Note: the PDK is modified. The flow below ran on IHP SG13G2 with a modified .lib file, in which the cells' delays, pin capacitances and power were randomly rescaled. The results are therefore not those of the original IHP SG13G2. The other PDK files (.lef, .gds, wire RC) are unchanged.

## config.mk

```make
export PLATFORM = ihp-sg13g2
export DESIGN_NAME = tlu_dut_rx
export DESIGN_NICKNAME = d
export VERILOG_FILES = /design/src/rtl/tlu_dut_rx.sv
export SDC_FILE = /design/constraint.sdc
export NUM_CORES = 1
export LEC_CHECK = 0
export BUFFER_PORTS_ARGS = -buffer_cell sg13g2_buf_2
export CAP_MARGIN = 20
export CORE_MARGIN = 20
export CORE_UTILIZATION = 50
export CTS_CLUSTER_DIAMETER = 50
export CTS_CLUSTER_SIZE = 8
export DETAILED_ROUTE_END_ITERATION = 10
export HOLD_SLACK_MARGIN = 0.15
export LIB_FILES = /design/modified/sg13g2_stdcell_typ_1p20V_25C.lib
export PLACE_DENSITY = 0.68
export SLEW_MARGIN = 20
export SYNTH_ARGS = -nofsm -noshare
export SYNTH_HDL_FRONTEND = slang
export SYNTH_SLANG_ARGS = --single-unit
```

## constraint.sdc

```tcl
create_clock -name SYS_CLK -period 3.35 [get_ports SYS_CLK]
set_input_delay 0.1675 -clock SYS_CLK [delete_from_list [all_inputs] [get_ports SYS_CLK]]
set_output_delay 0.1675 -clock SYS_CLK [all_outputs]
set_load 0.1 [all_outputs]
```

## src/rtl/tlu_dut_rx.sv

```systemverilog
// TLU trigger/ID receiver: sync, handshake FSM, serial ID clock-in.
// Optional glitch filter via TLU_DUT_RX_DEBOUNCE_EN.
module tlu_dut_rx #(
    parameter int INV_IO = 0
) (
    input  logic        SYS_CLK,
    input  logic        SYS_RST,
    input  logic        ENABLE,
    input  logic [4:0]  CONF_N_BITS,
    input  logic [7:0]  CONF_CLK_DIV,
    input  logic        TLU_TRIGGER,
    output logic        TLU_BUSY,
    output logic        TLU_CLOCK,
    output logic [30:0] ID_DATA,
    output logic        ID_VALID,
    input  logic        ID_ACK,
    output logic [31:0] TRIG_CNT,
    output logic [15:0] LOST_CNT,
    output logic [2:0]  STATE_OUT
);

    localparam logic [2:0] S_IDLE  = 3'b001;
    localparam logic [2:0] S_SHIFT = 3'b010;
    localparam logic [2:0] S_REL   = 3'b100;
    localparam logic       INV     = (INV_IO != 0);

    logic [2:0]  state, state_nxt;
    logic        trg_in, trg_m, trg_s;
    logic [1:0]  fill;
    logic        armed;
    logic        detect;
    logic        busy_d, busy_q, clk_q;
    logic [4:0]  n_lat, bit_cnt;
    logic [7:0]  d_lat, d_cfg, div_cnt;
    logic        in_setup;
    logic        shift_done;
    logic [30:0] shreg;

    assign trg_in = TLU_TRIGGER ^ INV;
    assign d_cfg  = (CONF_CLK_DIV == 8'd0) ? 8'd1 : CONF_CLK_DIV;

`ifdef TLU_DUT_RX_DEBOUNCE_EN
    logic [1:0] hi_cnt;

    always_ff @(posedge SYS_CLK) begin
        if (SYS_RST)
            hi_cnt <= 2'd0;
        else if (!trg_s)
            hi_cnt <= 2'd0;
        else if (hi_cnt != 2'd3)
            hi_cnt <= hi_cnt + 2'd1;
    end

    assign detect = state[0] & armed & ENABLE & trg_s & (hi_cnt == 2'd2);
`else
    logic trg_prev;

    always_ff @(posedge SYS_CLK) begin
        if (SYS_RST)
            trg_prev <= 1'b0;
        else
            trg_prev <= trg_s;
    end

    assign detect = state[0] & armed & ENABLE & trg_s & ~trg_prev;
`endif

    // fill marks trg_s as a real sample rather than its reset value
    always_ff @(posedge SYS_CLK) begin
        if (SYS_RST) begin
            trg_m <= 1'b0;
            trg_s <= 1'b0;
            fill  <= 2'b00;
            armed <= 1'b0;
        end else begin
            trg_m <= trg_in;
            trg_s <= trg_m;
            fill  <= {fill[0], 1'b1};
            if (detect)
                armed <= 1'b0;
            else if ((state[0] | state[2]) & ~trg_s & fill[1])
                armed <= 1'b1;
        end
    end

    assign shift_done = state[1] & (div_cnt == 8'd0) &
        ((in_setup & (n_lat == 5'd0)) |
         (~in_setup & ~clk_q & (bit_cnt == n_lat - 5'd1)));

    always_ff @(posedge SYS_CLK) begin
        if (SYS_RST)
            state <= S_IDLE;
        else
            state <= state_nxt;
    end

    always_comb begin
        state_nxt = state;
        unique case (1'b1)
            state[0]: if (detect)     state_nxt = S_SHIFT;
            state[1]: if (shift_done) state_nxt = S_REL;
            state[2]: if (!trg_s)     state_nxt = S_IDLE;
            default:                  state_nxt = S_IDLE;
        endcase
    end

    always_comb begin
        busy_d = (state != S_IDLE);
    end

    always_ff @(posedge SYS_CLK) begin
        if (SYS_RST) begin
            busy_q   <= 1'b0;
            clk_q    <= 1'b0;
            n_lat    <= 5'd0;
            d_lat    <= 8'd1;
            div_cnt  <= 8'd0;
            bit_cnt  <= 5'd0;
            in_setup <= 1'b0;
            shreg    <= 31'd0;
            TRIG_CNT <= 32'd0;
        end else begin
            busy_q <= busy_d;
            if (detect) begin
                n_lat    <= CONF_N_BITS;
                d_lat    <= d_cfg;
                div_cnt  <= d_cfg - 8'd1;
                bit_cnt  <= 5'd0;
                in_setup <= 1'b1;
                clk_q    <= 1'b0;
                shreg    <= 31'd0;
                TRIG_CNT <= TRIG_CNT + 32'd1;
            end else if (state[1]) begin
                if (div_cnt != 8'd0) begin
                    div_cnt <= div_cnt - 8'd1;
                end else begin
                    div_cnt <= d_lat - 8'd1;
                    if (in_setup) begin
                        in_setup <= 1'b0;
                        clk_q    <= (n_lat != 5'd0);
                    end else if (clk_q) begin
                        clk_q          <= 1'b0;
                        shreg[bit_cnt] <= trg_s;
                    end else begin
                        bit_cnt <= bit_cnt + 5'd1;
                        clk_q   <= ~shift_done;
                    end
                end
            end
        end
    end

    // a fresh ID wins over a same-cycle ack of the old one
    always_ff @(posedge SYS_CLK) begin
        if (SYS_RST) begin
            ID_DATA  <= 31'd0;
            ID_VALID <= 1'b0;
            LOST_CNT <= 16'd0;
        end else if (shift_done & (~ID_VALID | ID_ACK)) begin
            ID_DATA  <= shreg;
            ID_VALID <= 1'b1;
        end else begin
            if (shift_done && LOST_CNT != 16'hFFFF)
                LOST_CNT <= LOST_CNT + 16'd1;
            if (ID_ACK)
                ID_VALID <= 1'b0;
        end
    end

    assign TLU_BUSY  = busy_q ^ INV;
    assign TLU_CLOCK = clk_q ^ INV;
    assign STATE_OUT = state;

endmodule

```

## ihp-sg13g2_excerpts/config.mk

```make
# Excerpt of ihp-sg13g2/config.mk
# The design's config.mk overrides what is set with ?=.
export DONT_USE_CELLS += \
sg13g2_lgcp_1 \
sg13g2_sighold \
sg13g2_slgcp_1 \
sg13g2_dfrbp_2
export IO_PLACER_V ?= Metal2
export IO_PLACER_H ?= Metal3
export MIN_ROUTING_LAYER    ?= Metal2
export MAX_ROUTING_LAYER    ?= Metal5
```

## ihp-sg13g2_excerpts/tech.lef

```lef
# Excerpt of ihp-sg13g2/lef/sg13g2_tech.lef
LAYER Metal2
  TYPE ROUTING ;
  DIRECTION VERTICAL ;
  PITCH 0.48 ;
  WIDTH 0.20 ;
END Metal2
LAYER Metal3
  TYPE ROUTING ;
  DIRECTION HORIZONTAL ;
  PITCH 0.42 ;
  WIDTH 0.20 ;
END Metal3
LAYER Metal4
  TYPE ROUTING ;
  DIRECTION VERTICAL ;
  PITCH 0.48 ;
  WIDTH 0.20 ;
END Metal4
LAYER Metal5
  TYPE ROUTING ;
  DIRECTION HORIZONTAL ;
  PITCH 0.42 ;
  WIDTH 0.20 ;
END Metal5
# Excerpt of ihp-sg13g2/lef/sg13g2_stdcell.lef
SITE CoreSite
  CLASS CORE ;
  SIZE 0.48 BY 3.78 ;
END CoreSite
```

## ihp-sg13g2_excerpts/setRC.tcl

```tcl
# Excerpt of ihp-sg13g2/setRC.tcl
# kohm/um and pF/um, for estimates until the routed wires are extracted.
set_layer_rc -layer Metal2 -resistance 2.53519E-03 -capacitance 1.69121E-04
set_layer_rc -layer Metal3 -resistance 1.54329E-03 -capacitance 1.82832E-04
set_layer_rc -layer Metal4 -resistance 6.31424E-04 -capacitance 1.66454E-04
set_layer_rc -layer Metal5 -resistance 6.84051E-04 -capacitance 8.57431E-05
set_wire_rc -signal -resistance 2.07259E-03 -capacitance 1.73072E-04
set_wire_rc -clock -resistance 2.48603E-03 -capacitance 1.44812E-04
```

## ihp-sg13g2_excerpts/modified/cells.lib

```liberty
/* Modified .lib (not the original IHP SG13G2 values) */
/* An excerpt, not the whole library; the values are the modified ones that the flow read. It holds,
   for a selection of cell families, the type with the most total area after synthesis (run 1). It
   also covers part of the worst setup path after layout (run 1). Delay tables are given for some
   arcs of that path, cut to the rows and columns near its slews and loads. The other tables are
   samples, cut to their first index points. Everything else is left out. */
/* /design/modified/sg13g2_stdcell_typ_1p20V_25C.lib (modified) */
library (sg13g2_stdcell_typ_1p20V_25C) {
  delay_model : table_lookup;
  capacitive_load_unit (1,pf);
  leakage_power_unit : "1pW";
  time_unit : "1ns";
  voltage_unit : "1V";
  input_threshold_pct_fall : 50;
  input_threshold_pct_rise : 50;
  nom_voltage : 1.2;
  output_threshold_pct_fall : 50;
  output_threshold_pct_rise : 50;
  slew_lower_threshold_pct_fall : 20;
  slew_lower_threshold_pct_rise : 20;
  slew_upper_threshold_pct_fall : 80;
  slew_upper_threshold_pct_rise : 80;
  power_lut_template (POWER_7x7ds1) {
    variable_1 : input_transition_time;
    variable_2 : total_output_net_capacitance;
  }
  lu_table_template (TIMING_DELAY_7x7ds1) {
    variable_1 : input_net_transition;
    variable_2 : total_output_net_capacitance;
  }
  power_lut_template (passive_POWER_7x1ds1) {
    variable_1 : input_transition_time;
  }
  cell (sg13g2_a21oi_1) {
    area : 9.072;
    cell_leakage_power : 42.3565;
    pin (Y) {
      direction : "output";
      function : "!((A1*A2)+B1)";
      timing () {
        related_pin : "A2";
        timing_sense : negative_unate;
        timing_type : combinational;
        cell_rise (TIMING_DELAY_7x7ds1) {
          index_1 ("0.0966, 0.174");
          index_2 ("0.001, 0.0234");
          values ( \
            "0.0756433, 0.19987", \
            "0.0911238, 0.225203" \
          );
        }
      }
      internal_power () {
        related_pin : "B1";
        rise_power (POWER_7x7ds1) {
          index_1 ("0.0186, 0.0966");
          index_2 ("0.001, 0.0234, 0.039");
          values ( \
            "0.00154335, 0.00185128, 0.00182287", \
            "0.00150244, 0.00168001, 0.00171306" \
          );
        }
      }
    }
    pin (A1) {
      direction : "input";
      capacitance : 0.00346601;
      rise_capacitance : 0.00343381;
      fall_capacitance : 0.00349821;
    }
    pin (A2) {
      direction : "input";
      capacitance : 0.00350691;
      rise_capacitance : 0.00356019;
      fall_capacitance : 0.00345363;
    }
    pin (B1) {
      direction : "input";
      capacitance : 0.00331003;
      rise_capacitance : 0.00339112;
      fall_capacitance : 0.00322896;
    }
  }
  cell (sg13g2_and2_1) {
    area : 9.072;
    cell_leakage_power : 63.3006;
    pin (X) {
      direction : "output";
      function : "(A*B)";
      timing () {
        related_pin : "A";
        timing_sense : positive_unate;
        timing_type : combinational;
        cell_rise (TIMING_DELAY_7x7ds1) {
          index_1 ("0.0186, 0.0966");
          index_2 ("0.001, 0.0234, 0.039");
          values ( \
            "0.0716013, 0.145889, 0.193088", \
            "0.106366, 0.181705, 0.228822" \
          );
        }
      }
    }
    pin (A) {
      direction : "input";
      capacitance : 0.00292394;
      rise_capacitance : 0.00292603;
      fall_capacitance : 0.00292185;
    }
    pin (B) {
      direction : "input";
      capacitance : 0.00291654;
      rise_capacitance : 0.00297792;
      fall_capacitance : 0.00285515;
    }
  }
  cell (sg13g2_buf_1) {
    area : 7.2576;
    cell_leakage_power : 37.5078;
    pin (X) {
      direction : "output";
      function : "A";
      timing () {
        related_pin : "A";
        timing_sense : positive_unate;
        timing_type : combinational;
        cell_rise (TIMING_DELAY_7x7ds1) {
          index_1 ("0.0186, 0.0966");
          index_2 ("0.001, 0.0234, 0.039");
          values ( \
            "0.0695813, 0.161441, 0.222447", \
            "0.116164, 0.208919, 0.270025" \
          );
        }
      }
    }
    pin (A) {
      direction : "input";
      capacitance : 0.00294241;
      rise_capacitance : 0.00298055;
      fall_capacitance : 0.00290427;
    }
  }
  cell (sg13g2_dfrbpq_1) {
    area : 48.9888;
    cell_leakage_power : 250.153;
    pin (Q) {
      direction : "output";
      function : "IQ";
      timing () {
        related_pin : "CLK";
        timing_sense : non_unate;
        timing_type : rising_edge;
        cell_fall (TIMING_DELAY_7x7ds1) {
          index_1 ("0.0186, 0.0966, 0.174");
          index_2 ("0.001, 0.0234");
          values ( \
            "0.145028, 0.196571", \
            "0.18038, 0.232042", \
            "0.204146, 0.255781" \
          );
        }
      }
    }
    pin (CLK) {
      direction : "input";
      capacitance : 0.00393295;
      rise_capacitance : 0.00421648;
      fall_capacitance : 0.00360216;
      internal_power () {
        rise_power (passive_POWER_7x1ds1) {
          index_1 ("0.0186, 0.0966");
          values ( \
            "0.00916884, 0.00884821" \
          );
        }
      }
    }
    pin (D) {
      direction : "input";
      capacitance : 0.00201586;
      rise_capacitance : 0.00200153;
      fall_capacitance : 0.0020302;
    }
    pin (RESET_B) {
      direction : "input";
      capacitance : 0.00722306;
      rise_capacitance : 0.00723716;
      fall_capacitance : 0.0072113;
    }
    ff (IQ,IQN) {
      clear : "RESET_B'";
      clocked_on : "CLK";
      next_state : "D";
    }
  }
  cell (sg13g2_inv_1) {
    area : 5.4432;
    cell_leakage_power : 25.8313;
    pin (Y) {
      direction : "output";
      function : "!(A)";
      timing () {
        related_pin : "A";
        timing_sense : negative_unate;
        timing_type : combinational;
        cell_rise (TIMING_DELAY_7x7ds1) {
          index_1 ("0.0186, 0.0966, 0.174");
          index_2 ("0.001, 0.0234, 0.039");
          values ( \
            "0.0195365, 0.0806521, 0.12173", \
            "0.0378417, 0.12101, 0.163725", \
            "0.0469863, 0.152978, 0.200675" \
          );
        }
      }
    }
    pin (A) {
      direction : "input";
      capacitance : 0.00424383;
      rise_capacitance : 0.00432042;
      fall_capacitance : 0.00416725;
    }
  }
  cell (sg13g2_mux2_1) {
    area : 18.144;
    cell_leakage_power : 179.827;
    pin (X) {
      direction : "output";
      function : "(!S*A0)+(S*A1)";
      timing () {
        related_pin : "A0";
        timing_sense : positive_unate;
        timing_type : combinational;
        cell_rise (TIMING_DELAY_7x7ds1) {
          index_1 ("0.0186, 0.0966, 0.174");
          index_2 ("0.001, 0.0234, 0.039");
          values ( \
            "0.106535, 0.201764, 0.261622", \
            "0.154424, 0.250102, 0.31009", \
            "0.187012, 0.283894, 0.344075" \
          );
        }
      }
    }
    pin (A0) {
      direction : "input";
      capacitance : 0.00347569;
      rise_capacitance : 0.00352876;
      fall_capacitance : 0.0034226;
    }
    pin (A1) {
      direction : "input";
      capacitance : 0.00360576;
      rise_capacitance : 0.00365862;
      fall_capacitance : 0.0035529;
    }
    pin (S) {
      direction : "input";
      capacitance : 0.00631289;
      rise_capacitance : 0.00637074;
      fall_capacitance : 0.00625504;
    }
  }
  cell (sg13g2_nand3_1) {
    area : 9.072;
    pin (Y) {
      direction : "output";
      function : "!(A*B*C)";
      timing () {
        related_pin : "C";
        timing_sense : negative_unate;
        timing_type : combinational;
        cell_fall (TIMING_DELAY_7x7ds1) {
          index_1 ("0.174, 0.3294, 0.6408");
          index_2 ("0.001, 0.0234, 0.039");
          values ( \
            "0.135849, 0.340249, 0.468985", \
            "0.167619, 0.401783, 0.537936", \
            "0.209071, 0.503703, 0.656103" \
          );
        }
      }
    }
    pin (A) {
      direction : "input";
      capacitance : 0.00394528;
      rise_capacitance : 0.00399456;
      fall_capacitance : 0.00389601;
    }
    pin (B) {
      direction : "input";
      capacitance : 0.004123;
      rise_capacitance : 0.00426743;
      fall_capacitance : 0.00397858;
    }
    pin (C) {
      direction : "input";
      capacitance : 0.00408146;
      rise_capacitance : 0.00424734;
      fall_capacitance : 0.00391558;
    }
  }
  cell (sg13g2_nand4_1) {
    area : 10.8864;
    cell_leakage_power : 45.7859;
    pin (Y) {
      direction : "output";
      function : "!(A*B*C*D)";
      timing () {
        related_pin : "B";
        timing_sense : negative_unate;
        timing_type : combinational;
        cell_fall (TIMING_DELAY_7x7ds1) {
          index_1 ("0.3294, 0.6408");
          index_2 ("0.0234, 0.039, 0.0648");
          values ( \
            "0.498886, 0.674336, 0.953568", \
            "0.623548, 0.819653, 1.117" \
          );
        }
      }
    }
    pin (A) {
      direction : "input";
      capacitance : 0.00393331;
      rise_capacitance : 0.00397638;
      fall_capacitance : 0.00389022;
    }
    pin (B) {
      direction : "input";
      capacitance : 0.00412417;
      rise_capacitance : 0.00425656;
      fall_capacitance : 0.00399176;
    }
    pin (C) {
      direction : "input";
      capacitance : 0.00414983;
      rise_capacitance : 0.00429964;
      fall_capacitance : 0.00400002;
    }
    pin (D) {
      direction : "input";
      capacitance : 0.0041091;
      rise_capacitance : 0.00427614;
      fall_capacitance : 0.00394207;
    }
  }
  cell (sg13g2_nor2_1) {
    area : 7.2576;
    cell_leakage_power : 51.4126;
    pin (Y) {
      direction : "output";
      function : "!(A+B)";
    }
    pin (A) {
      direction : "input";
      capacitance : 0.00337515;
      rise_capacitance : 0.00334352;
      fall_capacitance : 0.00340679;
    }
    pin (B) {
      direction : "input";
      capacitance : 0.00324016;
      rise_capacitance : 0.00332197;
      fall_capacitance : 0.00315833;
    }
  }
  cell (sg13g2_nor4_1) {
    area : 10.8864;
    pin (Y) {
      direction : "output";
      function : "!(A+B+C+D)";
      timing () {
        related_pin : "A";
        timing_sense : negative_unate;
        timing_type : combinational;
        cell_rise (TIMING_DELAY_7x7ds1) {
          index_1 ("0.0186, 0.0966, 0.174");
          index_2 ("0.001, 0.0234, 0.039");
          values ( \
            "0.127457, 0.420862, 0.622567", \
            "0.155277, 0.44954, 0.651756", \
            "0.173813, 0.47078, 0.673396" \
          );
        }
      }
      timing () {
        related_pin : "D";
        timing_sense : negative_unate;
        timing_type : combinational;
        cell_rise (TIMING_DELAY_7x7ds1) {
          index_1 ("0.6408, 1.263");
          index_2 ("0.001, 0.0234");
          values ( \
            "0.200177, 0.609142", \
            "0.26359, 0.775903" \
          );
        }
      }
    }
    pin (A) {
      direction : "input";
      capacitance : 0.00331529;
      rise_capacitance : 0.00327716;
      fall_capacitance : 0.00335341;
    }
    pin (B) {
      direction : "input";
      capacitance : 0.00333333;
      rise_capacitance : 0.0033232;
      fall_capacitance : 0.00334345;
    }
    pin (C) {
      direction : "input";
      capacitance : 0.00329929;
      rise_capacitance : 0.00331465;
      fall_capacitance : 0.00328391;
    }
    pin (D) {
      direction : "input";
      capacitance : 0.00314417;
      rise_capacitance : 0.00324615;
      fall_capacitance : 0.00304221;
    }
  }
  cell (sg13g2_o21ai_1) {
    area : 9.072;
    cell_leakage_power : 65.8528;
    pin (Y) {
      direction : "output";
      function : "!((A1+A2)*B1)";
      timing () {
        related_pin : "A1";
        timing_sense : negative_unate;
        timing_type : combinational;
        cell_rise (TIMING_DELAY_7x7ds1) {
          index_1 ("0.0186, 0.0966");
          index_2 ("0.001, 0.0234, 0.039");
          values ( \
            "0.0608258, 0.203501, 0.301195", \
            "0.086767, 0.232989, 0.330942" \
          );
        }
      }
      internal_power () {
        related_pin : "B1";
        rise_power (POWER_7x7ds1) {
          index_1 ("0.0186, 0.0966");
          index_2 ("0.001, 0.0234, 0.039");
          values ( \
            "0.00186423, 0.00242956, 0.00242117", \
            "0.00169541, 0.00216974, 0.00221264" \
          );
        }
      }
    }
    pin (A1) {
      direction : "input";
      capacitance : 0.00343898;
      rise_capacitance : 0.00353346;
      fall_capacitance : 0.0033445;
    }
    pin (A2) {
      direction : "input";
      capacitance : 0.00340741;
      rise_capacitance : 0.00359809;
      fall_capacitance : 0.00321673;
    }
    pin (B1) {
      direction : "input";
      capacitance : 0.00327382;
      rise_capacitance : 0.00336561;
      fall_capacitance : 0.00318203;
    }
  }
  cell (sg13g2_or3_1) {
    area : 12.7008;
    cell_leakage_power : 84.1269;
    pin (X) {
      direction : "output";
      function : "(A+B+C)";
      timing () {
        related_pin : "A";
        timing_sense : positive_unate;
        timing_type : combinational;
        cell_rise (TIMING_DELAY_7x7ds1) {
          index_1 ("0.0186, 0.0966, 0.174");
          index_2 ("0.001, 0.0234, 0.039");
          values ( \
            "0.0671387, 0.137485, 0.182943", \
            "0.10966, 0.180416, 0.225833", \
            "0.138569, 0.210461, 0.255838" \
          );
        }
      }
    }
    pin (A) {
      direction : "input";
      capacitance : 0.00370975;
      rise_capacitance : 0.00372488;
      fall_capacitance : 0.00369463;
    }
    pin (B) {
      direction : "input";
      capacitance : 0.00361451;
      rise_capacitance : 0.00366706;
      fall_capacitance : 0.00356196;
    }
    pin (C) {
      direction : "input";
      capacitance : 0.0034364;
      rise_capacitance : 0.00357413;
      fall_capacitance : 0.0032987;
    }
  }
  cell (sg13g2_tiehi) {
    area : 7.2576;
    cell_leakage_power : 40.0656;
    pin (L_HI) {
      direction : "output";
      function : "1";
    }
  }
  cell (sg13g2_xnor2_1) {
    area : 14.5152;
    cell_leakage_power : 99.3312;
    pin (Y) {
      direction : "output";
      function : "!(A^B)";
      timing () {
        related_pin : "A";
        timing_sense : non_unate;
        timing_type : combinational;
        cell_rise (TIMING_DELAY_7x7ds1) {
          index_1 ("0.0186, 0.0966");
          index_2 ("0.001, 0.0234, 0.039");
          values ( \
            "0.0734347, 0.25166, 0.373068", \
            "0.110616, 0.295087, 0.416987" \
          );
        }
      }
    }
    pin (A) {
      direction : "input";
      capacitance : 0.00837647;
      rise_capacitance : 0.00842592;
      fall_capacitance : 0.00832701;
    }
    pin (B) {
      direction : "input";
      capacitance : 0.00758158;
      rise_capacitance : 0.00761332;
      fall_capacitance : 0.00754984;
    }
  }
}
```

The following results are with the modified .lib, not the original.
Yosys cells after proc, flatten, opt, wreduce, memory -nomap -nowiden
Index checks and enable logic that the tools add are counted.
{"block": "op_classes", "n_addsub": 7, "magnitude_cmp": 2, "eq_ne": 4, "muxes": 19, "n_bitwise": 23, "n_reduce_logical": 15}
{"cell": "$add 32x1->32 const B", "count": 1}
{"cell": "$mux 8", "count": 4}
{"cell": "$bwmux 31", "count": 1}
{"cell": "$sub 8x1->8 const B", "count": 3}
{"cell": "$add 16x1->16 const B", "count": 1}
{"cell": "$logic_not 8->1", "count": 2}
{"cell": "$ne 16x16->1 const B", "count": 1}
{"cell": "$and 1x1->1", "count": 12}
{"cell": "$mux 1", "count": 9}
{"cell": "$pmux 3 s3", "count": 1}
{"cell": "$not 1->1", "count": 8}
{"cell": "$reduce_and 4->1", "count": 2}
{"cell": "$reduce_bool 8->1", "count": 1}
{"cell": "$lt 5x6->1 const B", "count": 1}
{"cell": "$mux 3", "count": 2}
{"cell": "$reduce_and 2->1", "count": 3}
{"cell": "$add 5x1->5 const B", "count": 1}
{"cell": "$demux 1 s5", "count": 1}
{"cell": "$eq 5x5->1", "count": 1}
{"cell": "$ge 5x1->1 const B", "count": 1}
{"cell": "$logic_not 5->1", "count": 1}
{"cell": "$reduce_bool 5->1", "count": 1}
{"cell": "$sub 5x1->5 const B", "count": 1}
{"cell": "$reduce_bool 2->1", "count": 2}
{"cell": "6 further kinds", "count": 9}
{"block": "totals", "reg_bits": 149, "input_bits": 18, "output_inout_bits": 85, "wordCells": 89}

Logic depth before layout (Yosys ltp)
Gate-level depths: netlist (run 1).
{"block": "logic_depth", "word_depth": 8, "ltp_mapped": 10}

Least setup slack after synthesis (run 1)
No wires, ideal clock.
{"block": "synth_path", "path_kind": "register to register", "from": "reg LOST_CNT[0]", "to": "reg LOST_CNT[10]", "arrival_ns": 2.169, "slack_ns": 1.061, "stages_incl_launch_ff": 8, "synth_period_minus_slack_ns": 2.289, "path_cell_list": "dfrbpq_1 -> and4_2 -> buf_8 -> nand4_1 -> nor3_2 -> nand4_1 -> nor3_1 -> mux2_1"}
{"block": "synth_via", "elab_chain_cells": 3, "word_cells_on_any_way": 4}
{"item": "start, declared", "line_no": "18", "source": "output logic [15:0] LOST_CNT,"}
{"item": "start signal, assigned", "line_no": "164", "source": "LOST_CNT <= LOST_CNT + 16'd1;"}
{"item": "parallel branches: the longest is 3 deep, another holds $add 16x1->16"}
Several ways; the timed one is not identified.
A chain may end at the register's enable or synchronous reset.

Worst setup path in the final report (run 1)
{"block": "layout_path", "from": "reg div_cnt[3]", "to": "reg shreg[18]"}
{"block": "layout_via", "elab_chain_cells": 3}
{"item": "start, declared", "line_no": "34", "source": "logic [7:0] d_lat, d_cfg, div_cnt;"}
{"item": "start signal, assigned", "line_no": "127", "source": "div_cnt <= d_cfg - 8'd1;"}
{"item": "start signal, assigned", "line_no": "135", "source": "div_cnt <= div_cnt - 8'd1;"}
{"item": "start signal, assigned", "line_no": "137", "source": "div_cnt <= d_lat - 8'd1;"}
{"item": "$reduce_bool 8->1", "line_no": "134", "source": "if (div_cnt != 8'd0) begin"}
{"item": "$not 1->1 (no source line)"}
{"item": "$reduce_and 4->1 (no source line)"}
{"item": "end signal, assigned by index", "line_no": "143", "source": "shreg[bit_cnt] <= trg_s;"}
{"item": "end, declared", "line_no": "37", "source": "logic [30:0] shreg;"}
No other way between the ends.

Cells and area after synthesis (run 1), for the excerpt's cell types
{"lib_cell": "dfrbpq_1", "count": 149, "total_area_um2": 7299.3}
{"lib_cell": "a21oi_1", "count": 105, "total_area_um2": 952.6}
{"lib_cell": "o21ai_1", "count": 80, "total_area_um2": 725.8}
{"lib_cell": "nand4_1", "count": 45, "total_area_um2": 489.9}
{"lib_cell": "nor2_1", "count": 65, "total_area_um2": 471.7}
{"lib_cell": "nand3_1", "count": 41, "total_area_um2": 372.0}
{"lib_cell": "xnor2_1", "count": 25, "total_area_um2": 362.9}
{"lib_cell": "buf_1", "count": 45, "total_area_um2": 326.6}
{"lib_cell": "or3_1", "count": 24, "total_area_um2": 304.8}
{"lib_cell": "mux2_1", "count": 15, "total_area_um2": 272.2}
{"lib_cell": "inv_1", "count": 27, "total_area_um2": 147.0}
{"lib_cell": "nor4_1", "count": 10, "total_area_um2": 108.9}
{"lib_cell": "and2_1", "count": 9, "total_area_um2": 81.6}
{"lib_cell": "tiehi", "count": 1, "total_area_um2": 7.3}
{"lib_cell": "types not in the excerpt (20)", "count": 190, "total_area_um2": 1864.9}
{"lib_cell": "all cells", "count": 831, "total_area_um2": 13787.4}

Worst setup path after layout (run 1), arc by arc
Loads are pin plus wire capacitance. Wire resistance can move a delay away from a plain table lookup.
{"block": "layout_launch", "path_kind": "register to register", "launch_clk_at_ns": 0.6149}
{"lib_cell": "dfrbpq_1", "pins": "CLK -> Q", "edges": "rise -> fall", "wire_delay_in_ns": 0.0000, "in_slew_ns": 0.0432, "load_pF": 0.0159, "arc_delay_ns": 0.1905}
{"lib_cell": "nor4_1", "pins": "A -> Y", "edges": "fall -> rise", "wire_delay_in_ns": 0.0001, "in_slew_ns": 0.0534, "load_pF": 0.0189, "arc_delay_ns": 0.3752}
{"lib_cell": "nand4_1", "pins": "B -> Y", "edges": "rise -> fall", "wire_delay_in_ns": 0.0001, "in_slew_ns": 0.4077, "load_pF": 0.0402, "arc_delay_ns": 0.7240}
{"lib_cell": "nor4_1", "pins": "D -> Y", "edges": "fall -> rise", "wire_delay_in_ns": 0.0008, "in_slew_ns": 0.6533, "load_pF": 0.0212, "arc_delay_ns": 0.5719}
{"lib_cell": "nand3_1", "pins": "C -> Y", "edges": "rise -> fall", "wire_delay_in_ns": 0.0001, "in_slew_ns": 0.5354, "load_pF": 0.0066, "arc_delay_ns": 0.2636}
{"lib_cell": "a21oi_1", "pins": "A2 -> Y", "edges": "fall -> rise", "wire_delay_in_ns": 0.0001, "in_slew_ns": 0.1693, "load_pF": 0.0026, "arc_delay_ns": 0.0994}
{"block": "layout_capture", "arrival_ns": 2.8408, "t_required_ns": 3.8449, "slack_ns": 1.0041}

The following results are with the modified .lib, not the original.
==> results.md, run 1 <==
- The run finished, with violations left.
- The final reports fail on max-fanout violations.
- The tree is rooted in a sg13g2_buf_8.
- For this design the ratio of total power to cell area is 228 nW/um^2.
- The setup slack at placement is 1.03 ns.
- STA puts the critical path data arrival time at 2.84 ns.
- The worst flop-to-flop path endpoint is shreg[18].
- The destination of the worst hold path is fill[1].
- In this run the vertical extent of the chip is 206 um.
- The type of the worst setup path is register to register.
- In the final timing run, aggregate negative setup slack is 0 ns.
- The number of library cell types mapped by synthesis is 34.
- Of all nets on the critical path, the largest fanout is 8.
- The clock skew after layout is 0.00896 ns.
- The diode insertion count for antenna repair is 0.
- The violation count after the first detailed-routing iteration is 245.
- Setup repair after global routing left no endpoint under its margin.
- The post-synthesis average cell area is 16.6 sq um.
- Input and output buffers added on the ports amount to 102.
- The congestion estimate from routability-driven global placement came to 0.492.
- The buffers plus inverters on the worst setup path is 0.
- The number of H-tree branching levels is 5.
- The number of antenna violations at the first check in global routing is 0.
- Counting cells, the worst reg-to-reg path comes to 5.
- The total standard cell area after synthesis is 13,800 sq um.
- The number of maximum-capacitance violations is 0.
- The largest incremental delay on the critical path is 0.72 ns.
- In this run switching power makes up 22.0% of total power.
- Setup violations remaining at the end of the flow were counted as 0.
- In the global route stage, overall resource usage came out at 8.71%.
- The HPWL after detailed placement is 20.5 mm.
- The instance count of the mapped netlist is 831.
- Along the worst hold path, the cell count comes to 1.
- The final cell utilization of the core is 65.4%.
- The worst setup path is launched from a register.
- The via count of the first global-routing pass is 6,786.
- For this run the aggregate overflow at the end of global routing stands at 0.
- The fraction of synthesized area in multiplexers is 1.97%.
- Summed over all layers, the routed wires come to 27.1 mm.
- The max-fanout violation count is 1.
- The worst path in the final design needs a cycle of 2.35 ns, including I/O delays and setup.
- Post-CTS timing repair inserted 0 buffers for setup.
- Clock tree synthesis inserted a total of 49 buffers.
- For this design the static power due to leakage is 0.415 uW.
- The share of synthesized area occupied by flip-flops and latches is 52.9%.
- During tapcell insertion the tool placed 0 well taps.
- The clock slew at the register clock pins of the worst setup and hold paths is 0.04 ns.
- The relative max-transition margin is 73.9%.
- The number of synthesis warnings is 1.
- The count of vias placed by the detailed router is 6,582.
- The cell repeated most along the worst path is sg13g2_nor4_1.
- The synthesized netlist devotes 4.21% of its cell area to XOR and XNOR gates.
- The combinational family with the most area after synthesis is simple AND/OR/NAND/NOR gates.
- The pin count of the biggest net entering global routing is 17.
- The synthesized netlist devotes 13.1% of its cell area to compound gates.
- The area enclosed by the die boundary is 42,500 sq um.
- Timing would allow up to 426 MHz.
- The total iterations of the first detailed-routing run is 4.
- The internal portion of the total power is 3140 uW.
- The starting utilization of the core area is 51.2%.
- After detailed routing, the average wire length per cell comes to 23.3 um.
- The number of endpoints with negative hold slack in the final report is 0.
- Per report_power, the combinational group accounts for 2.9% of the total.
- The number of nets in the final layout is 1,174.
- The synthesized netlist devotes 22.5% of its cell area to simple gates.
- Among all stages on the critical path, the largest delay is contributed by sg13g2_nand4_1.
- Compared with the post-synthesis result, the final layout area differs by 27.7%.
- The signal on the critical path passes through nor4_1, nand4_1, nor4_1, nand3_1, a21oi_1.
- After floorplanning, the core was divided into 43 placement rows.
- In this run the power spent charging and discharging nets is 883 uW.
- The worst setup path is captured at a register.
- Once detail routing completed, the nets flagged for antenna violations numbered 0.
- Hold timing on the final database bottoms out at a slack of 0.259 ns.
- The area inside the core boundary is 26,900 sq um.
- Across all setup checks in the final design, the least slack found is 1.00 ns.
- VDD sags by at most 4610 uV.
- The boundary pin count is 103.
- The maximum clock insertion buffer count is 3.
- Registers are responsible for 49.7% of the overall power.
- The critical register-to-register path startpoint is div_cnt[3].
- Per report_power, the clock group accounts for 47.4% of the total.
- The synthesized design contains 149 register bits.
- The worst-skew pair later-pin latency is 0.62 ns.
- The reg-to-reg setup timing slack is 1.00 ns.
- In the routed layout, each cell is associated on average with a via count of 5.65.
- In the routed design, unresolved DRC markers number 0.
- In this run the worst hold path is classified as register to register.
- The critical path required time is 3.84 ns.
- The fraction of the cycle the final worst path needs is 70.0%.
- The global-route wire length before repair is 43.5 mm.
- CTS saw 149 sinks.
- In this run the horizontal extent of the chip is 206 um.
- Of the cells placed in the final design, the portion with a size suffix greater than 1 is 13.6%.
- The startpoint identified for the worst hold timing path is fill[0].
- At the pin with the least slew margin, the transition time is 0.653 ns.
- The count of final max-slew check failures is 0.
- The kind of cell with the highest combined delay on the critical path is simple AND/OR/NAND/NOR gates.
- TritonCTS built the clock tree.
==> through the flow <==
step | std cells | area (sq um) | power, uW
4_1_cts | 1165 | 17600 | 4040
6_report | 1165 | 17600 | 4020
3_3_place_gp | 1088 | 15800 | 2130
5_1_grt | 1165 | 17600 | 4150
3_5_place_dp | 1088 | 15800 | 2130
2_1_floorplan | 979 | 14900 | 2100
==> routing by layer <==
metal   vias up  part of all wire (%)  global-route usage [%]  wire [um]
Metal5        -                 0.074                       0         20
Metal4        2                   1.6                       0        447
Metal3       80                    46                    14.3      12600
Metal2     2958                    52                    21.3      14100
Metal1     3542                     -                       -          -
==> how the worst max path moves through the flow <==
stage | startpoint | end | slack (ns) | cells past startpoint
after floorplan | LOST_CNT[0] | LOST_CNT[10] | 1.06 | 7
after global placement | div_cnt[7] | shreg[18] | 1.01 | 5
after detailed placement | div_cnt[3] | shreg[11] | 1.03 | 6
after CTS | div_cnt[3] | shreg[11] | 0.99 | 6
after global routing | div_cnt[3] | shreg[11] | 0.69 | 6
final | div_cnt[3] | shreg[18] | 1.00 | 5
==> registers in the layout, indices dropped and copies added (netlist names), 5 cells and up <==
signal,count
div_cnt,8
d_lat,8
shreg,31
TRIG_CNT,32
bit_cnt,5
ID_DATA,31
LOST_CNT,16
n_lat,5
==> cells by family after synthesis <==
kind of cell,after synthesis
other,1
and+or+nand+nor,334
buffers and inverters,96
xor gates and xnor gates,40
DFF,149
AOI/OAI and AO/OA,196
muxes,15
==> synthesized netlist by cell type <==
| library cell | number | area, sq um |
|---|---|---|
| sg13g2_nor2_1 | 65 | 472 |
| sg13g2_or2_1 | 5 | 45.4 |
| sg13g2_o21ai_1 | 80 | 726 |
| sg13g2_inv_1 | 27 | 147 |
| sg13g2_nor4_1 | 10 | 109 |
| sg13g2_a21o_1 | 2 | 25.4 |
| sg13g2_nand2b_1 | 7 | 63.5 |
| sg13g2_nor2b_1 | 20 | 181 |
| sg13g2_a221oi_1 | 2 | 29.0 |
| sg13g2_tiehi | 1 | 7.26 |
| sg13g2_buf_8 | 1 | 23.6 |
| sg13g2_nand2_1 | 63 | 457 |
| sg13g2_mux2_1 | 15 | 272 |
| sg13g2_a22oi_1 | 7 | 75.9 |
| sg13g2_buf_4 | 3 | 43.5 |
| sg13g2_nor3_2 | 1 | 16.3 |
| sg13g2_and4_2 | 1 | 16.3 |
| sg13g2_nand3b_1 | 1 | 12.7 |
| sg13g2_or2_2 | 1 | 10.9 |
| sg13g2_buf_1 | 45 | 327 |
| sg13g2_or4_1 | 4 | 58.1 |
| sg13g2_xor2_1 | 15 | 218 |
| sg13g2_or3_1 | 24 | 305 |
| sg13g2_a21oi_1 | 105 | 953 |
| sg13g2_and2_1 | 9 | 81.6 |
| sg13g2_nand3_1 | 41 | 372 |
| sg13g2_and4_1 | 5 | 72.6 |
| sg13g2_buf_2 | 20 | 181 |
| sg13g2_nor4_2 | 2 | 43.5 |
| sg13g2_and3_1 | 5 | 63.5 |
| sg13g2_nor3_1 | 25 | 227 |
| sg13g2_dfrbpq_1 | 149 | 7300 |
| sg13g2_nand4_1 | 45 | 490 |
| sg13g2_xnor2_1 | 25 | 363 |
==> placed cells by master (no fill, tap or decap), types with 15 or more instances in the layout <==
cell type,instances
sg13g2_inv_1,38
sg13g2_dlygate4sd3_1,17
sg13g2_tiehi,149
sg13g2_dfrbpq_1,149
sg13g2_buf_16,16
sg13g2_buf_2,104
sg13g2_a21oi_1,105
sg13g2_xnor2_1,25
sg13g2_nor3_1,25
sg13g2_xor2_1,15
sg13g2_buf_1,74
sg13g2_or3_1,24
sg13g2_o21ai_1,80
sg13g2_buf_8,33
sg13g2_nand3_1,41
sg13g2_nor2b_1,20
sg13g2_mux2_1,15
sg13g2_nand2_1,63
sg13g2_nand4_1,45
sg13g2_nor2_1,65
==> what timing repair did <==
| item | in CTS | in global routing |
|---|---|---|
| hold buffers | 17 | 0 |
| resized for setup | 0 | 0 |
| endpoints found under the hold margin | 46 | 0 |
==> power groups by stage <==
stage	combinational (uW)	sequential (uW)	clock, uW
2_1_floorplan	76.0	2020	0
3_3_place_gp	102	2020	0
3_5_place_dp	103	2020	0
4_1_cts	113	2000	1930
5_1_grt	129	2000	2020
6_report	116	2000	1910
==> area by class of cell <==
class / instances / area (sq um)
tie cells: 149 / 1080
multi-input cells: 585 / 5760
repair buffers: 195 / 1760
clock inverters: 11 / 59.9
inverters: 27 / 147
flip-flops and latches: 149 / 7300
clock buffers: 49 / 1500
fillers: 1358 / 9310
No activity file was read; power rests on OpenSTA's default activity.
==> run 2: changes to the inputs <==
Settings changed: ABC_AREA set to 1, PLACE_DENSITY 0.68 to 0.72.
Clock period 3.35 ns to 2.05 ns, I/O delays scaled along.
The following results are with the modified .lib, not the original.
==> run 2 against run 1 <==
Against the previous run:
- sequential power rose by 63%
- register-to-register slack got worse by 1.0 ns
- via count fell by 0.70%
- maximum frequency rose by 14%
- worst setup slack got worse by 1.0 ns
- clock power rose by 62%
- the flow finishes with violations (max-fanout violations, negative setup slack)
==> results.md, run 2 <==
- The run finished, with violations left.
- The final reports fail on max-fanout violations, negative setup slack.
- The total iterations of the first detailed-routing run is 5 (+1).
- The boundary pin count is 103 (unchanged).
- The data arrival time of the critical path came to 2.55 ns (-0.29 ns).
- The max-fanout violation count was 1 (unchanged).
- The y dimension of the die was 201 um (-2.5%).
- The fraction of the cycle the final worst path needs is 100% (+30 points).
- The timing-limited maximum frequency is 487 MHz (+14%).
- The start point of the worst hold path is CONF_N_BITS[2].
- The number of nets in the final layout is 1,246 (+6.1%).
- The worst-skew pair later-pin latency is 0.61 ns (about the same).
- The tree is rooted in a sg13g2_buf_8.
- The clock slew at the register clock pins of the worst setup and hold paths is 0.04 ns (about the same).
- The fraction of synthesized area in multiplexers came to 0% (-2.0 points).
- The final-report setup violation count was 1 (+1).
- The well-tap cell count is 0 (unchanged).
- The number of flip-flops under the largest register name is 32 (unchanged).
- The global-route wire length before repair came to 40.2 mm (-7.6%).
- The maximum clock insertion buffer count is 3 (unchanged).
- The total power divided by cell area is 370 nW/um^2 (+62%).
- The total clock buffers created by CTS came to 49 (unchanged).
- The number of remaining DRC errors is 0 (unchanged).
- Counting instances in the post-synthesis netlist gives the leading cell types as sg13g2_dfrbpq_1 (149), sg13g2_a21oi_1 (135), sg13g2_inv_1 (120), sg13g2_nor2_1 (99), sg13g2_o21ai_1 (84).
- The pin count of the biggest net entering global routing is 17 (unchanged).
- The via count of the first global-routing pass is 6,622 (-2.4%).
- The global-route usage over all layers was 8.51% (-0.20 points).
- The count of state elements after synthesis is 149 (unchanged).
- The placement row count is 41 (-4.7%).
- The largest registers in the layout are TRIG_CNT: 32 flops, ID_DATA: 31 flops, shreg: 31 flops.
- The HPWL after detailed placement is 19.1 mm (-6.8%).
- The accumulated negative setup slack is -0.00280 ns (-0.00280 ns).
- The largest individual stage delay along the critical path comes from the cell sg13g2_nor4_2.
- The post-synthesis to final-layout area growth is 36.4%.
- For this run, the leading register cell type out of synthesis is sg13g2_dfrbpq_1.
- The largest incremental delay on the critical path came to 0.31 ns (-0.41 ns).
- The count of final max-slew check failures is 0 (unchanged).
- The clock skew after layout is 0.00770 ns (-0.00125 ns).
- The clock net sink count is 149 (unchanged).
- Setup repair after global routing could not meet its margin everywhere.
- The area inside the core boundary is 24,800 sq um (-7.7%).
- The highest fanout seen on the critical path is 6 (-2).
- The critical path required time is 2.54 ns (-1.30 ns).
- The path depth of the worst reg2reg path is 12 (+7).
- The number of library cell types mapped by synthesis is 31 (-8.8%).
- The number of antenna violations at the first check in global routing was 0 (unchanged).
- The routed wire length per instance is 20.9 um (-10%).
- The TritonCTS clock tree is built.
- The simple-gate portion of the synthesized area was 20.5% (-1.9 points).
- The number of H-tree branching levels is 5 (unchanged).
- The final non-filler cell area is 17,700 sq um (+0.28%).
- For hold timing, the worst endpoint is n_lat[2].
- The mean number of vias per cell is 5.28 (-6.5%).
- The final critical delay including setup and external delays is 2.05 ns (-0.293 ns).
- The relative max-transition margin is 83.0% (+9.1 points).
- The violation count after the first detailed-routing iteration came to 351 (+43%).
- The count of input and output buffers is 102 (unchanged).
- The number of cells in the design after placement is 1,145 (+5.2%).
- The ratio of cells with drive above 1 in the final layout is 18.8% (+5.3 points).
- The placer congestion estimate came to 0.516 (+4.8%).
- In the layout the commonest cells are sg13g2_tiehi (149), sg13g2_dfrbpq_1 (141), sg13g2_a21oi_1 (134), sg13g2_inv_1 (125), sg13g2_buf_2 (122).
- The total routed wirelength is 25.9 mm (-4.6%).
- The cell count of the worst hold path was 4 (+3).
- The reg-to-reg setup timing slack is -0.003 ns (-1.01 ns).
- The post-synthesis average cell area is 15.5 sq um (-6.8%).
- The total standard cell area after synthesis is 12,900 sq um (-6.1%).
- The horizontal extent of the die came to 201 um (-2.5%).
- The count of vias placed by the detailed router came to 6,536 (-0.70%).
- The setup slack at placement came to -0.0329 ns (-1.06 ns).
- The cell area reported after detailed placement came to 15,500 sq um (-1.9%).
- The register containing the most flip-flops in the final layout is TRIG_CNT.
- The most frequent standard cell in the layout excluding fill and tap cells is sg13g2_tiehi.
- The starting utilization of the core area is 52.1% (+0.87 points).
- The worst setup path is launched from a register.
- The min-delay analysis places its worst path in the category input pin to register.
- The fraction of synthesized cell area in xor and xnor cells is 0.224% (-4.0 points).
- The critical register-to-register path startpoint is trg_s.
- The non-filler instance count after layout is 1,237 (+6.2%).
- Ranked by total cell area, the synthesized netlist is headed by sg13g2_dfrbpq_1 (56%), sg13g2_a21oi_1 (9.5%), sg13g2_o21ai_1 (5.9%), sg13g2_nor2_1 (5.6%), sg13g2_inv_1 (5.0%).
- The leakage power summed over all cells is 0.331 uW (-20%).
- The number of synthesis warnings is 1 (unchanged).
- The area enclosed by the die boundary is 40,400 sq um (-4.9%).
- The number of endpoints with negative hold slack in the final report is 0 (unchanged).
- The pin slew with the least headroom to its limit is 0.426 ns (-0.228 ns).
- The area fraction of the dominant cell type after synthesis is 56.4% (+3.4 points).
- The capturing element type of the critical path is a register.
- The instance count of the mapped netlist is 837 (+0.72%).
- The share of synthesized area occupied by flip-flops and latches is 56.4% (+3.4 points).
- The largest area contributor in the netlist is sg13g2_dfrbpq_1.
- The number of maximum-capacitance violations came to 0 (unchanged).
- The fraction of the mapped netlist area in compound gates was 15.7% (+2.5 points).
- The total grt overflow came to 0 (unchanged).
- The worst flop-to-flop path endpoint is TRIG_CNT[23].
- The worst hold slack came to 0.240 ns (-0.0191 ns).
- The post-detailed-route count of antenna-violating nets came to 0 (unchanged).
- The worst-case vdd ir drop is 6200 uV (+34%).
- Yosys instantiated no cell more often than sg13g2_dfrbpq_1.
- Traced cell by cell, the critical path runs through inv_2, nor3_2, nand2_2, nor2_2, nand2_2, nor2b_2, nand3_1, nor4_2, nand2_2, nor3_2, buf_1, nor3_2.
- The type of the worst setup path is register to register.
- The worst setup slack after layout is -0.00280 ns (-1.01 ns).
- The diode insertion count for antenna repair is 0 (unchanged).
- The combinational family with the most area after synthesis is simple AND/OR/NAND/NOR gates.
[run 2: critical path, delay by kind of cell (launching register included)]
family / cells / cell delay (ns)
buffers and inverters: 2 / 0.25
DFF: 1 / 0.18
and+or+nand+nor: 10 / 1.51
[run 2: logic make-up after synthesis]
| family | count (synthesis) |
|---|---|
| compound gates | 222 |
| buf+inv | 154 |
| xor+xnor | 2 |
| simple gates | 309 |
| flops | 149 |
| other cells | 1 |
[run 2: power by group]
part | switching (uW) | internal [uW] | total, uW
combinational | 126 | 48.2 | 174
sequential | 4.69 | 3260 | 3260
clock | 1270 | 1820 | 3090
[run 2: timing repair]
item	4_1_cts	5_1_grt
hold endpoints to repair	51	0
setup endpoints to repair	7	79
setup buffers	0	10
hold buffers	22	0
cloned	0	0
gates resized for setup	1	39
pin swaps	1	16
[run 2: layout make-up]
class                      count  area, sq um
timing repair buffer         225         2140
multi-input combinational    533         4880
fill                        1169         7190
tie                          149         1080
clock buffer                  49         1500
sequential                   149         7310
inverter                     121          671
clock inverter                11         59.9
[run 2: through the flow]
stage               utilization [%]  total power [uW]
detailed placement             62.3              3450
CTS                            70.0              6550
floorplan                         -              3410
finish                         71.1              6530
global route                   71.1              6710
global placement               62.3              3450
[run 2: worst max-delay path by stage]
stage                       from      endpoint  slack, ns  cells after the start
global route               armed  TRIG_CNT[25]      -0.11                     14
detailed placement        ENABLE  TRIG_CNT[25]      -0.03                     15
global placement          ENABLE  TRIG_CNT[27]       0.03                     14
CTS                     n_lat[0]  LOST_CNT[10]      -0.02                     12
floorplan           STATE_OUT[0]  TRIG_CNT[25]      -0.15                     14
finish                     trg_s  TRIG_CNT[23]     -0.003                     12
[run 2: metal layers]
layer	global-route usage, %	routed length [um]
Metal2	20.0	13100
Metal4	0.0443	647
Metal3	14.5	12100
Metal5	0	25
